--- src/rtl/bullet_selector.sv ---
// Bullet-type selector and fire controller: per-type ammo tracking, fire cooldown,
// reload, next-type cycling and optional fallback to the unlimited default weapon.
module bullet_selector #(
    parameter int NUM_TYPES     = 5,
    parameter int SEL_W         = 3,
    parameter int AMMO_W        = 4,
    parameter int MAX_AMMO      = 9,
    parameter int COOLDOWN      = 8,
    parameter bit AUTO_FALLBACK = 1'b1
) (
    input  logic                 clk,
    input  logic                 reset,
    input  logic [NUM_TYPES-1:0] sel_n,
    input  logic                 cycle_next,
    input  logic                 shoot,
    input  logic                 reload,
    output logic [SEL_W-1:0]     bullet_type,
    output logic                 fire,
    output logic [SEL_W-1:0]     fire_type,
    output logic [AMMO_W-1:0]    ammo,
    output logic                 empty,
    output logic                 busy
);

    localparam int CW = (COOLDOWN > 1) ? $clog2(COOLDOWN) : 1;
    localparam logic [AMMO_W-1:0] FULL      = AMMO_W'(MAX_AMMO);
    localparam logic [SEL_W-1:0]  LAST_TYPE = SEL_W'(NUM_TYPES - 1);
    localparam logic [CW-1:0]     COOL_LOAD = CW'(COOLDOWN - 1);

    typedef enum logic {READY, COOL} state_t;

    state_t               state, state_next;
    logic [CW-1:0]        cool_cnt, cool_cnt_next;
    logic [AMMO_W-1:0]    counts      [NUM_TYPES];
    logic [AMMO_W-1:0]    counts_next [NUM_TYPES];
    logic                 shoot_q;
    logic                 armed;
    logic                 req;
    logic                 has_ammo;
    logic                 do_fire;
    logic                 sel_hit;
    logic [SEL_W-1:0]     sel_idx;
    logic [SEL_W-1:0]     type_next;
    logic [AMMO_W-1:0]    ammo_next;

    // armed stays low while shoot is held low across reset, so releasing reset
    // with the button down is not mistaken for a fresh falling edge.
    always_comb begin
        req      = shoot_q & ~shoot & armed;
        has_ammo = (bullet_type == '0) || (counts[bullet_type] != '0);
        do_fire  = (state == READY) && req && has_ammo;

        counts_next = counts;
        counts_next[0] = FULL;
        for (int i = 1; i < NUM_TYPES; i++) begin
            if (reload)
                counts_next[i] = FULL;
            else if (do_fire && (bullet_type == SEL_W'(i)))
                counts_next[i] = counts[i] - AMMO_W'(1);
        end

        sel_hit = 1'b0;
        sel_idx = '0;
        for (int i = NUM_TYPES - 1; i >= 0; i--) begin
            if (!sel_n[i]) begin
                sel_hit = 1'b1;
                sel_idx = SEL_W'(i);
            end
        end

        if (sel_hit)
            type_next = sel_idx;
        else if (cycle_next)
            type_next = (bullet_type == LAST_TYPE) ? '0 : bullet_type + SEL_W'(1);
        else if (AUTO_FALLBACK && (bullet_type != '0) && (counts[bullet_type] == '0))
            type_next = '0;
        else
            type_next = bullet_type;

        ammo_next = (type_next == '0) ? FULL : counts_next[type_next];

        state_next    = state;
        cool_cnt_next = cool_cnt;
        if (state == READY) begin
            if (do_fire) begin
                state_next    = COOL;
                cool_cnt_next = COOL_LOAD;
            end
        end else begin
            if (cool_cnt == '0)
                state_next = READY;
            else
                cool_cnt_next = cool_cnt - CW'(1);
        end
    end

    always_ff @(posedge clk) begin
        if (reset) begin
            state       <= READY;
            cool_cnt    <= '0;
            shoot_q     <= 1'b1;
            armed       <= shoot;
            for (int i = 0; i < NUM_TYPES; i++)
                counts[i] <= FULL;
            bullet_type <= '0;
            fire        <= 1'b0;
            fire_type   <= '0;
            ammo        <= FULL;
            empty       <= 1'b0;
            busy        <= 1'b0;
        end else begin
            state       <= state_next;
            cool_cnt    <= cool_cnt_next;
            shoot_q     <= shoot;
            armed       <= armed | shoot;
            counts      <= counts_next;
            bullet_type <= type_next;
            fire        <= do_fire;
            fire_type   <= do_fire ? bullet_type : '0;
            ammo        <= ammo_next;
            empty       <= (type_next != '0) && (ammo_next == '0);
            busy        <= (state_next == COOL);
        end
    end

endmodule

--- config.mk ---
export PLATFORM = ihp-sg13g2
export DESIGN_NAME = bullet_selector
export DESIGN_NICKNAME = d
export VERILOG_FILES = /design/src/rtl/bullet_selector.sv
export SDC_FILE = /design/constraint.sdc
export NUM_CORES = 1
export LEC_CHECK = 0
export BUFFER_PORTS_ARGS = -buffer_cell sg13g2_buf_2
export CORE_AREA = 18 18 97 93
export DETAILED_ROUTE_END_ITERATION = 10
export DIE_AREA = 0 0 115 111
export PLACE_DENSITY = 0.87
export SLEW_MARGIN = 0
export SYNTH_ARGS = -nofsm -noshare
export SYNTH_HDL_FRONTEND = slang
export SYNTH_SLANG_ARGS = --single-unit
export TNS_END_PERCENT = 5
--- constraint.sdc ---
create_clock -name clk -period 2.57 [get_ports clk]
set_input_delay 0.3855 -clock clk [delete_from_list [all_inputs] [get_ports clk]]
set_output_delay 0.3855 -clock clk [all_outputs]
set_load 0.05 [all_outputs]
==> flow_metrics.py, run 1 <==
metrics = {
    "floorplan": {
        "start_util": 0.598,
        "core_mm2": 0.00565,
        "fp-row-count": 19,
        "io-pin-count": 23,
        "dieWidth_um": 115,
        "die_height_um": 111,
        "dieArea_mm2": 0.0128,
        "tap_cells": 0,
    },
    "power_and_ir_drop": {
        "power.internal_uw": 863,
        "p_per_area_mw_per_mm2": 264,
        "p_sw_uw": 185,
        "ir_drop_v": 0.00273,
        "power_frac_seq": 0.678,
        "power_uw": 1050,
        "p_sw_frac": 0.176,
        "pwr-share-clk": 0.253,
        "p_leak_uw": 0.125,
        "combPwrFrac": 0.069,
    },
    "critical_path": {
        "cpPeakStageDelay_ns": 0.26,
        "endpoint_kind": "flip-flop",
        "path_max_fanout": 8,
        "crit_type": "reg -> reg",
        "path_cells": "buf_1 > nor2b_2 > and4_1 > nor3_1 > a221oi_1 > buf_1 > and2_1 > a22oi_1 > a221oi_1 > and4_1",
        "critPathRequiredTime_ns": 2.68,
        "worstPathArrival_ns": 2.06,
        "cp-start-kind": "flip-flop",
        "crit_slowest_cell": "a221oi_1",
        "startpoint": "bullet_type[1]",
        "r2r_start": "bullet_type[1]",
    },
    "route": {
        "dr.pass1.iters": 7,
        "ant_nets": 0,
        "drt_iter0_markers": 129,
        "totalWireLength_um": 5990,
        "routed-wl-metal4_um": 220,
        "wl_per_cell_um": 21.1,
        "routed-wl-metal3_um": 2730,
        "wl_metal2_um": 3040,
        "vias_per_cell": 5.81,
        "post-route-drc-count": 0,
        "vias": 1651,
    },
    "global_route": {
        "grt_pass1_wl_um": 9390,
        "grt_pass1_vias": 1633,
        "grt_usage": 0.0673,
        "overflow": 0,
        "antenna_found_initial": 0,
        "grt_max_degree": 9,
    },
    "synth": {
        "ys_top_cells_by_count": "34 x dfrbpq_1, 20 x nor2_1, 17 x inv_1",
        "synth_top_cells_by_area": "dfrbpq_1 49%, nor2_1 4.3%, o21ai_1 4.0%, nand2_1 3.4%, nor3_1 3.0%",
        "yosys_warnings": 1,
        "synth.top_cell.area_share": 0.493,
        "synth.cell_area_mm2": 0.00338,
        "syn_avg_cell_area_um2": 16.0,
        "synth_seq_cells": 34,
        "netlist_instances": 211,
        "synth_flop_cell": "dfrbpq_1",
        "synth_cell_type_count": 34,
        "yosys.area.top_type": "dfrbpq_1",
        "yosysMostFrequentCell": "dfrbpq_1",
        "ys_seq_area_frac": 0.493,
    },
    "cells_and_area": {
        "drive_gt1_frac": 0.127,
        "seqCellArea_mm2": 0.00167,
        "final_area_mm2": 0.00397,
        "nFillCells": 263,
        "multiInputGateArea_mm2": 0.00153,
        "final_core_util": 0.702,
        "diodes": 0,
        "nNetsFinal": 290,
        "area_growth_pct": 17.3,
    },
    "sta": {
        "drv_fanout": 0,
        "rsz0062_at_grt": "false",
        "worst_pin_slew_ns": 0.288,
        "fin_crit_sh": 0.758,
        "fmax_mhz": 513,
        "fin_ws_ns": 0.621,
        "hold_viol_final": 0,
        "finalCriticalPeriod_ns": 1.95,
        "finalSetupViolCount": 0,
        "timing.slew.headroom": 0.885,
        "setup_tns_ns": 0,
        "fin_worst_skew_ns": 0.00945,
        "slew_viol_final": 0,
    },
    "clock_tree": {
        "clockBufferDepth": 2,
        "clkLatencyLatePin_ns": 0.23,
        "root_buffer": "buf_4",
        "cts_max_level": 3,
        "numCtsBuffers": 9,
        "cts_tree": "built",
        "path_clk_slew_ns": 0.05,
        "cts_resized": 0,
        "clkSinkCount": 34,
        "post-cts-setup-buffers": 0,
        "hold_buffers": 0,
    },
    "placed_design": {
        "place_area_mm2": 0.00380,
        "pre_cts_slack_ns": 0.677,
        "dp_hpwl_um": 4700,
        "port-buffer-count": 22,
        "gp_congestion": 0.436,
    },
    "job": {
        "max_cap_viol_count": 0,
    },
    "min_path": {
        "worstHoldStart": "armed",
        "hp-class": "reg -> reg",
    },
    "status": {
        "outcome": "complete, no violations",
    },
}
critical path, delay by kind of cell (launching register included):
family                 cells  cell delay [ns]
buffers and inverters      2             0.38
AND/OR/NAND/NOR            5             0.73
AO/OA/AOI/OAI              3             0.51
flip-flops                 1             0.21
per-stage QoR:
stage | cells | hold WS, ns
finish | 284 | 0.316
global route | 284 | 0.313
CTS | 284 | 0.315
detailed placement | 269 | 0.304
global placement | 269 | 0.300
floorplan | 244 | 0.286
kinds of logic after synthesis:
kind of cell | count (synthesis) | share of synthesized area
other | 1 | 0.00215
multiplexers | 1 | 0.00536
buffers and inverters | 23 | 0.0515
AND/OR/NAND/NOR | 107 | 0.299
flip-flops | 34 | 0.493
AO/OA/AOI/OAI | 34 | 0.102
XOR/XNOR | 11 | 0.0472
power groups by stage:
| stage | registers [µW] | clock network, µW | logic (µW) |
|---|---|---|---|
| after floorplan | 723 | 0 | 44.4 |
| after global placement | 717 | 0 | 69.3 |
| after detailed placement | 718 | 0 | 70.3 |
| after CTS | 710 | 272 | 70.7 |
| after global routing | 711 | 292 | 79.1 |
| final | 710 | 265 | 72.4 |
metal layers:
layer   global-route usage  vias up  part of all wire
Metal5                   0        -                 0
Metal4                   0        0             0.037
Metal3               0.106       45              0.46
Metal2               0.169      740              0.51
Metal1                   -      866                 -
registers in the layout, indices dropped and copies added, names as in the netlist:
name	count
counts	16
fire	1
ammo	4
state	1
fire_type	3
armed	1
bullet_type	3
cool_cnt	3
shoot_q	1
empty	1
layout by cell type (no fill, tap or decap), types with 2 or more instances in the layout:
cell type,synthesis,layout
dfrbpq_1,34,34
nor4_1,5,5
buf_2,3,22
tiehi,1,34
nand3b_1,3,3
or3_1,3,3
and2_1,6,6
a21o_1,2,2
and3_1,3,3
or4_1,2,2
and4_1,3,3
nand3_1,6,6
or2_1,8,8
inv_1,17,23
nand2_1,16,16
o21ai_1,15,15
nor3_1,11,11
a221oi_1,4,4
nor2_1,20,20
xor2_1,6,6
nor2b_1,2,2
buf_4,0,9
a22oi_1,2,2
a21oi_1,10,10
nand4_1,8,8
buf_1,1,9
nand2b_1,7,7
xnor2_1,5,5
path summary, 6_finish.rpt:
kind	to	slack, ns	depth (start not counted)
setup reg to reg	empty	0.62	10
hold / removal	armed	0.32	1
hold reg to reg	armed	0.32	1
setup / recovery	empty	0.62	10
final cells by class:
class                           count  area share
Sequential cell                    34       0.420
Multi-Input combinational cell    153       0.387
Timing Repair Buffer               31      0.0668
Tie cell                           34      0.0622
Clock buffer                        9      0.0329
Inverter                           17      0.0233
Clock inverter                      6     0.00823
No activity file was read; power rests on OpenSTA's default activity.
==> run 2: changes to the inputs <==
--- a/config.mk
+++ b/config.mk
@@ -5,11 +5,12 @@
 export SDC_FILE = /design/constraint.sdc
 export NUM_CORES = 1
 export LEC_CHECK = 0
+export ABC_AREA = 1
 export BUFFER_PORTS_ARGS = -buffer_cell sg13g2_buf_2
-export CORE_AREA = 18 18 97 93
+export CORE_AREA = 18 18 103 98
 export DETAILED_ROUTE_END_ITERATION = 10
-export DIE_AREA = 0 0 115 111
-export PLACE_DENSITY = 0.87
+export DIE_AREA = 0 0 121 116
+export PLACE_DENSITY = 0.79
 export SLEW_MARGIN = 0
 export SYNTH_ARGS = -nofsm -noshare
 export SYNTH_HDL_FRONTEND = slang
==> constraint.sdc (replaced) <==
create_clock -name clk -period 1.7 [get_ports clk]
set_input_delay 0.255 -clock clk [delete_from_list [all_inputs] [get_ports clk]]
set_output_delay 0.255 -clock clk [all_outputs]
set_load 0.05 [all_outputs]
==> flow_metrics.py, run 2 <==
metrics = {
    "placed_design": {
        "gp_congestion": 0.436,
        "port-buffer-count": 22,
        "dp_hpwl_um": 4480,
        "place_area_mm2": 0.00372,
        "numPlacedInstances": 283,
    },
    "global_route": {
        "grt_usage": 0.0592,
        "grt_pass1_vias": 1582,
        "antenna_found_initial": 0,
        "overflow": 0,
        "grt_pass1_wl_um": 9040,
        "grt_max_degree": 9,
    },
    "cells_and_area": {
        "layout_common_cells": "45 x nand2_1, 34 x nor2_1, 34 x tiehi",
        "largest_registers": "counts: 16 flops, ammo: 4 flops",
        "largest_reg_flops": 16,
        "diodes": 0,
        "fin_cells": 314,
        "final_area_mm2": 0.00408,
        "drive_gt1_frac": 0.191,
        "nNetsFinal": 320,
        "area_growth_pct": 24.3,
        "layout_commonest_cell": "nand2_1",
        "top_register": "counts",
    },
    "critical_path": {
        "endpoint_kind": "flip-flop",
        "worstRegToRegCells": 16,
        "endpoint": "empty",
        "cpPeakStageDelay_ns": 0.22,
        "startpoint": "bullet_type[0]",
        "timing.reg2reg.setup_slack_ns": 0.05,
        "path_max_fanout": 6,
        "path_cells": "buf_1 > nor2_1 > a21oi_2 > nor3_2 > buf_2 > nand2_2 > nor2_2 > nand2_2 > nand2_2 > nand2_1 > nand2_1 > nand2_1 > nor2b_2 > nor2_2 > nand2_2 > nor2b_2",
        "critPathTopFamily": "simple AND/OR/NAND/NOR gates",
        "reg2reg_to": "empty",
        "crit_type": "reg -> reg",
        "r2r_start": "bullet_type[0]",
        "crit_cells": 16,
        "critical_path_buf_inv_count": 2,
        "crit_path_frequent_cell": "nand2_2",
        "crit_slowest_cell": "dfrbpq_2",
        "cp-start-kind": "flip-flop",
        "worstPathArrival_ns": 1.76,
        "critPathRequiredTime_ns": 1.81,
    },
    "job": {
        "max_cap_viol_count": 0,
    },
    "sta": {
        "finalSetupViolCount": 0,
        "worst_pin_slew_ns": 0.293,
        "setup_tns_ns": 0,
        "holdWs_ns": 0.196,
        "drv_fanout": 0,
        "slew_viol_final": 0,
        "timing.slew.headroom": 0.883,
        "hold_viol_final": 0,
        "fmax_mhz": 606,
        "fin_worst_skew_ns": 0.00540,
        "finalCriticalPeriod_ns": 1.65,
        "fin_crit_sh": 0.970,
    },
    "synth": {
        "synth_cell_type_count": 25,
        "yosys.area.top_type": "dfrbpq_1",
        "ys_seq_area_frac": 0.508,
        "syn_avg_cell_area_um2": 14.6,
        "netlist_instances": 225,
        "yosys_warnings": 1,
        "synth.cell_area_mm2": 0.00328,
        "synth_top_cells_by_area": "dfrbpq_1 51%, nand2_1 11%, nor2_1 7.7%, nand3_1 6.1%, a21oi_1 3.9%",
        "synth.top_cell.area_share": 0.508,
        "synth_flop_cell": "dfrbpq_1",
        "ys_top_cells_by_count": "48 x nand2_1, 35 x nor2_1, 34 x dfrbpq_1",
        "synth_seq_cells": 34,
        "yosysMostFrequentCell": "nand2_1",
    },
    "clock_tree": {
        "clkSinkCount": 34,
        "cts_max_level": 3,
        "clockBufferDepth": 2,
        "numCtsBuffers": 9,
        "clkLatencyLatePin_ns": 0.23,
        "root_buffer": "buf_4",
        "cts_tree": "built",
        "path_clk_slew_ns": 0.04,
    },
    "floorplan": {
        "io-pin-count": 23,
        "dieWidth_um": 121,
        "dieArea_mm2": 0.0140,
        "tap_cells": 0,
        "start_util": 0.513,
        "die_height_um": 116,
        "fp-row-count": 20,
        "core_mm2": 0.00639,
    },
    "route": {
        "drt_iter0_markers": 154,
        "wl_per_cell_um": 19.1,
        "vias_per_cell": 5.29,
        "vias": 1660,
        "post-route-drc-count": 0,
        "totalWireLength_um": 6000,
        "ant_nets": 0,
        "dr.pass1.iters": 4,
    },
    "power_and_ir_drop": {
        "power_uw": 1600,
        "p_leak_uw": 0.162,
        "ir_drop_v": 0.00347,
        "p_per_area_mw_per_mm2": 392,
    },
    "status": {
        "outcome": "complete, no violations",
    },
    "min_path": {
        "hp-class": "in -> reg",
    },
}
==> run 2: cell types whose count changed in the layout (fill, tap and decap cells not counted), sizes merged, moves of 5 or more <==
cell / before / now
and2: 6 / 1
buf: 40 / 52
nand2: 16 / 52
nand2b: 7 / 12
nand3: 6 / 22
nor2: 21 / 39
nor3: 11 / 6
nor4: 6 / 0
o21ai: 15 / 7
or2: 8 / 2
xor2: 6 / 0
==> run 2: cell families (layout without fill, tap and decap cells) <==
family	Yosys count	count (layout)	share of synthesized area
XOR/XNOR	3	3	0.0133
flip-flops	34	34	0.508
AND/OR/NAND/NOR	142	142	0.360
buffers and inverters	20	76	0.0421
other	1	34	0.00221
AO/OA/AOI/OAI	25	25	0.0742
==> run 2: area by class of cell <==
type,count,area (µm²)
multi-input combinational,170,1510
tie,34,247
fill,350,2310
clock buffer,9,131
timing repair buffer,43,377
clock inverter,6,32.7
sequential,34,1670
inverter,18,112
==> run 2: timing repair <==
item / 4_1_cts / 5_1_grt
setup endpoints to repair: 0 / 3
hold buffers: 0 / 0
setup buffers: 0 / 16
gates resized for setup: 0 / 15
==> run 2: layer usage <==
metal | track usage | vias to the layer above | wire length (µm)
Metal1 | - | 894 | -
Metal5 | 0 | - | 0
Metal4 | 0 | 0 | 103
Metal2 | 0.144 | 740 | 3190
Metal3 | 0.0968 | 26 | 2710
==> run 2: how the worst min path moves through the flow <==
stage / startpoint / end / depth (start not counted)
2_1_floorplan: cool_cnt[1] / cool_cnt[1] / 2
3_3_place_gp: cool_cnt[1] / cool_cnt[1] / 2
3_5_place_dp: cool_cnt[2] / cool_cnt[2] / 2
4_1_cts: shoot / shoot_q / 2
5_1_grt: shoot / shoot_q / 2
6_report: shoot / shoot_q / 2
==> run 2: worst register-to-register path, stage delays in order (launching register included) <==
cell,delay [ns]
dfrbpq_2,0.22
buf_1,0.09
nor2_1,0.10
a21oi_2,0.11
nor3_2,0.17
buf_2,0.13
nand2_2,0.06
nor2_2,0.12
nand2_2,0.08
nand2_2,0.04
nand2_1,0.05
nand2_1,0.05
nand2_1,0.06
nor2b_2,0.10
nor2_2,0.06
nand2_2,0.06
nor2b_2,0.04
==> run 2: through the flow <==
step	util	worst slack, ns
4_1_cts	0.609	0.0138
6_report	0.638	0.0508
3_3_place_gp	0.583	0.0635
3_5_place_dp	0.583	0.0310
2_1_floorplan	-	0.105
5_1_grt	0.638	-0.0781
==> run 2: where the power goes <==
| group | internal [µW] | switching [µW] |
|---|---|---|
| clock network | 204 | 196 |
| logic | 40.3 | 78.7 |
| registers | 1070 | 8.53 |
==> run 3: changes to the inputs <==
--- a/config.mk
+++ b/config.mk
@@ -7,10 +7,10 @@
 export LEC_CHECK = 0
 export ABC_AREA = 1
 export BUFFER_PORTS_ARGS = -buffer_cell sg13g2_buf_2
-export CORE_AREA = 18 18 103 98
+export CORE_AREA = 18 18 115 108
 export DETAILED_ROUTE_END_ITERATION = 10
-export DIE_AREA = 0 0 121 116
-export PLACE_DENSITY = 0.79
+export DIE_AREA = 0 0 133 126
+export PLACE_DENSITY = 0.64
 export SLEW_MARGIN = 0
 export SYNTH_ARGS = -nofsm -noshare
 export SYNTH_HDL_FRONTEND = slang
==> constraint.sdc (replaced) <==
create_clock -name clk -period 1.42 [get_ports clk]
set_input_delay 0.213 -clock clk [delete_from_list [all_inputs] [get_ports clk]]
set_output_delay 0.213 -clock clk [all_outputs]
set_load 0.05 [all_outputs]
==> flow_metrics.py, run 3 (synthesis results as in run 2) <==
metrics = {
    "clock_tree": {
        "path_clk_slew_ns": 0.04,
        "clockBufferDepth": 2,
        "clkSinkCount": 34,
        "numCtsBuffers": 9,
        "hold_buffers": 0,
        "root_buffer": "buf_4",
        "cts_tree": "built",
        "cts_max_level": 3,
        "clkLatencyLatePin_ns": 0.22,
    },
    "placed_design": {
        "dp_hpwl_um": 5220,
        "port-buffer-count": 22,
        "numPlacedInstances": 345,
        "gp_congestion": 0.438,
        "pre_cts_slack_ns": -0.130,
    },
    "sta": {
        "slew_viol_final": 0,
        "fmax_mhz": 641,
        "fin_ws_ns": -0.141,
        "drv_fanout": 0,
        "fin_worst_skew_ns": 0.00477,
        "finalSetupViolCount": 5,
        "hold_viol_final": 0,
        "finalCriticalPeriod_ns": 1.56,
        "worst_pin_slew_ns": 0.187,
        "timing.slew.headroom": 0.925,
        "holdWs_ns": 0.219,
        "rsz0062_at_grt": "true",
        "fin_crit_sh": 1.10,
    },
    "global_route": {
        "grt_pass1_wl_um": 10700,
        "overflow": 0,
        "antenna_found_initial": 0,
        "grt_pass1_vias": 1846,
        "grt_max_degree": 9,
        "grt_usage": 0.0583,
    },
    "route": {
        "ant_nets": 0,
        "drt_iter0_markers": 121,
        "totalWireLength_um": 6850,
        "dr.pass1.iters": 4,
        "post-route-drc-count": 0,
        "vias_per_cell": 4.92,
        "vias": 1827,
        "wl_per_cell_um": 18.5,
    },
    "cells_and_area": {
        "layout_commonest_cell": "buf_1",
        "largest_registers": "counts: 16 flops, ammo: 4 flops",
        "layout_common_cells": "73 x buf_1, 41 x nand2_1, 34 x tiehi",
        "largest_reg_flops": 16,
        "fin_cells": 371,
        "nNetsFinal": 377,
        "area_growth_pct": 38.9,
        "drive_gt1_frac": 0.205,
        "top_register": "counts",
        "diodes": 0,
    },
    "power_and_ir_drop": {
        "ir_drop_v": 0.00477,
        "power_uw": 1930,
        "p_per_area_mw_per_mm2": 425,
        "p_leak_uw": 0.253,
    },
    "critical_path": {
        "critPathTopFamily": "simple AND/OR/NAND/NOR gates",
        "critPathRequiredTime_ns": 1.53,
        "crit_slowest_cell": "dfrbpq_2",
        "path_cells": "inv_2 > nor3_2 > nand2_1 > nand3_1 > nor3_2 > buf_8 > nand3_1 > o21ai_1 > nand2_1 > nand2_2 > nand2_2 > nand2_2 > nor2b_2 > nor2_2 > nand2_2 > nor2b_2",
        "cp-start-kind": "flip-flop",
        "cpPeakStageDelay_ns": 0.22,
        "critical_path_buf_inv_count": 2,
        "crit_path_frequent_cell": "nand2_2",
        "crit_type": "reg -> reg",
        "worstPathArrival_ns": 1.67,
        "endpoint_kind": "flip-flop",
        "path_max_fanout": 8,
    },
    "floorplan": {
        "dieWidth_um": 133,
        "core_mm2": 0.00839,
        "die_height_um": 126,
        "tap_cells": 0,
        "dieArea_mm2": 0.0168,
        "io-pin-count": 23,
        "fp-row-count": 23,
        "start_util": 0.391,
    },
    "status": {
        "outcome": "finished, violations left",
        "violations": "setup timing",
    },
    "min_path": {
        "hp-class": "in -> reg",
    },
    "job": {
        "max_cap_viol_count": 0,
    },
}
## run 3: worst min-delay path: cells and delay by family
family | cells | cell delay, ns
buffers and inverters | 1 | 0.06
and+or+nand+nor | 2 | 0.11
## run 3: final timing paths
path | start | endpoint | slack [ns] | cells after the start
worst min register to register | cool_cnt[1] | cool_cnt[1] | 0.30 | 2
worst max-delay path | bullet_type[1] | empty | -0.14 | 16
worst min-delay path | reset | counts[11] | 0.22 | 3
worst max register to register | bullet_type[1] | empty | -0.14 | 16
## run 3: where the power goes
| part | internal, µW | switching [µW] |
|---|---|---|
| clock | 245 | 240 |
| combinational | 59.3 | 104 |
| sequential | 1280 | 8.99 |
## run 3: metrics by stage
stage	utilization	TNS [ns]	area [µm²]
3_3_place_gp	0.498	-0.399	4180
6_report	0.543	-0.346	4550
2_1_floorplan	-	-0.0469	3520
3_5_place_dp	0.498	-0.424	4180
5_1_grt	0.543	-1.06	4550
4_1_cts	0.526	-0.343	4410
## run 3: area by class of cell
cell class                      instances  area (µm²)
Sequential cell                        34        1670
Fill cell                             508        3830
Inverter                               18         109
Multi-Input combinational cell        170        1580
Clock buffer                            9         131
Tie cell                               34         247
Clock inverter                          6        32.7
Timing Repair Buffer                  100         789
## run 3: per-layer routing
| layer | part of all wire | routed length, µm | GRT usage | up-vias |
|---|---|---|---|---|
| Metal1 | - | - | - | 1009 |
| Metal2 | 0.54 | 3680 | 0.149 | 773 |
| Metal3 | 0.43 | 2930 | 0.0912 | 41 |
| Metal4 | 0.032 | 218 | 0 | 4 |
| Metal5 | 0.0032 | 22 | 0 | - |
## run 3: repair_timing
item,in CTS,in global routing
setup buffers,6,6
pin swaps,5,11
gates resized for setup,7,21
endpoints found under the setup margin,5,12
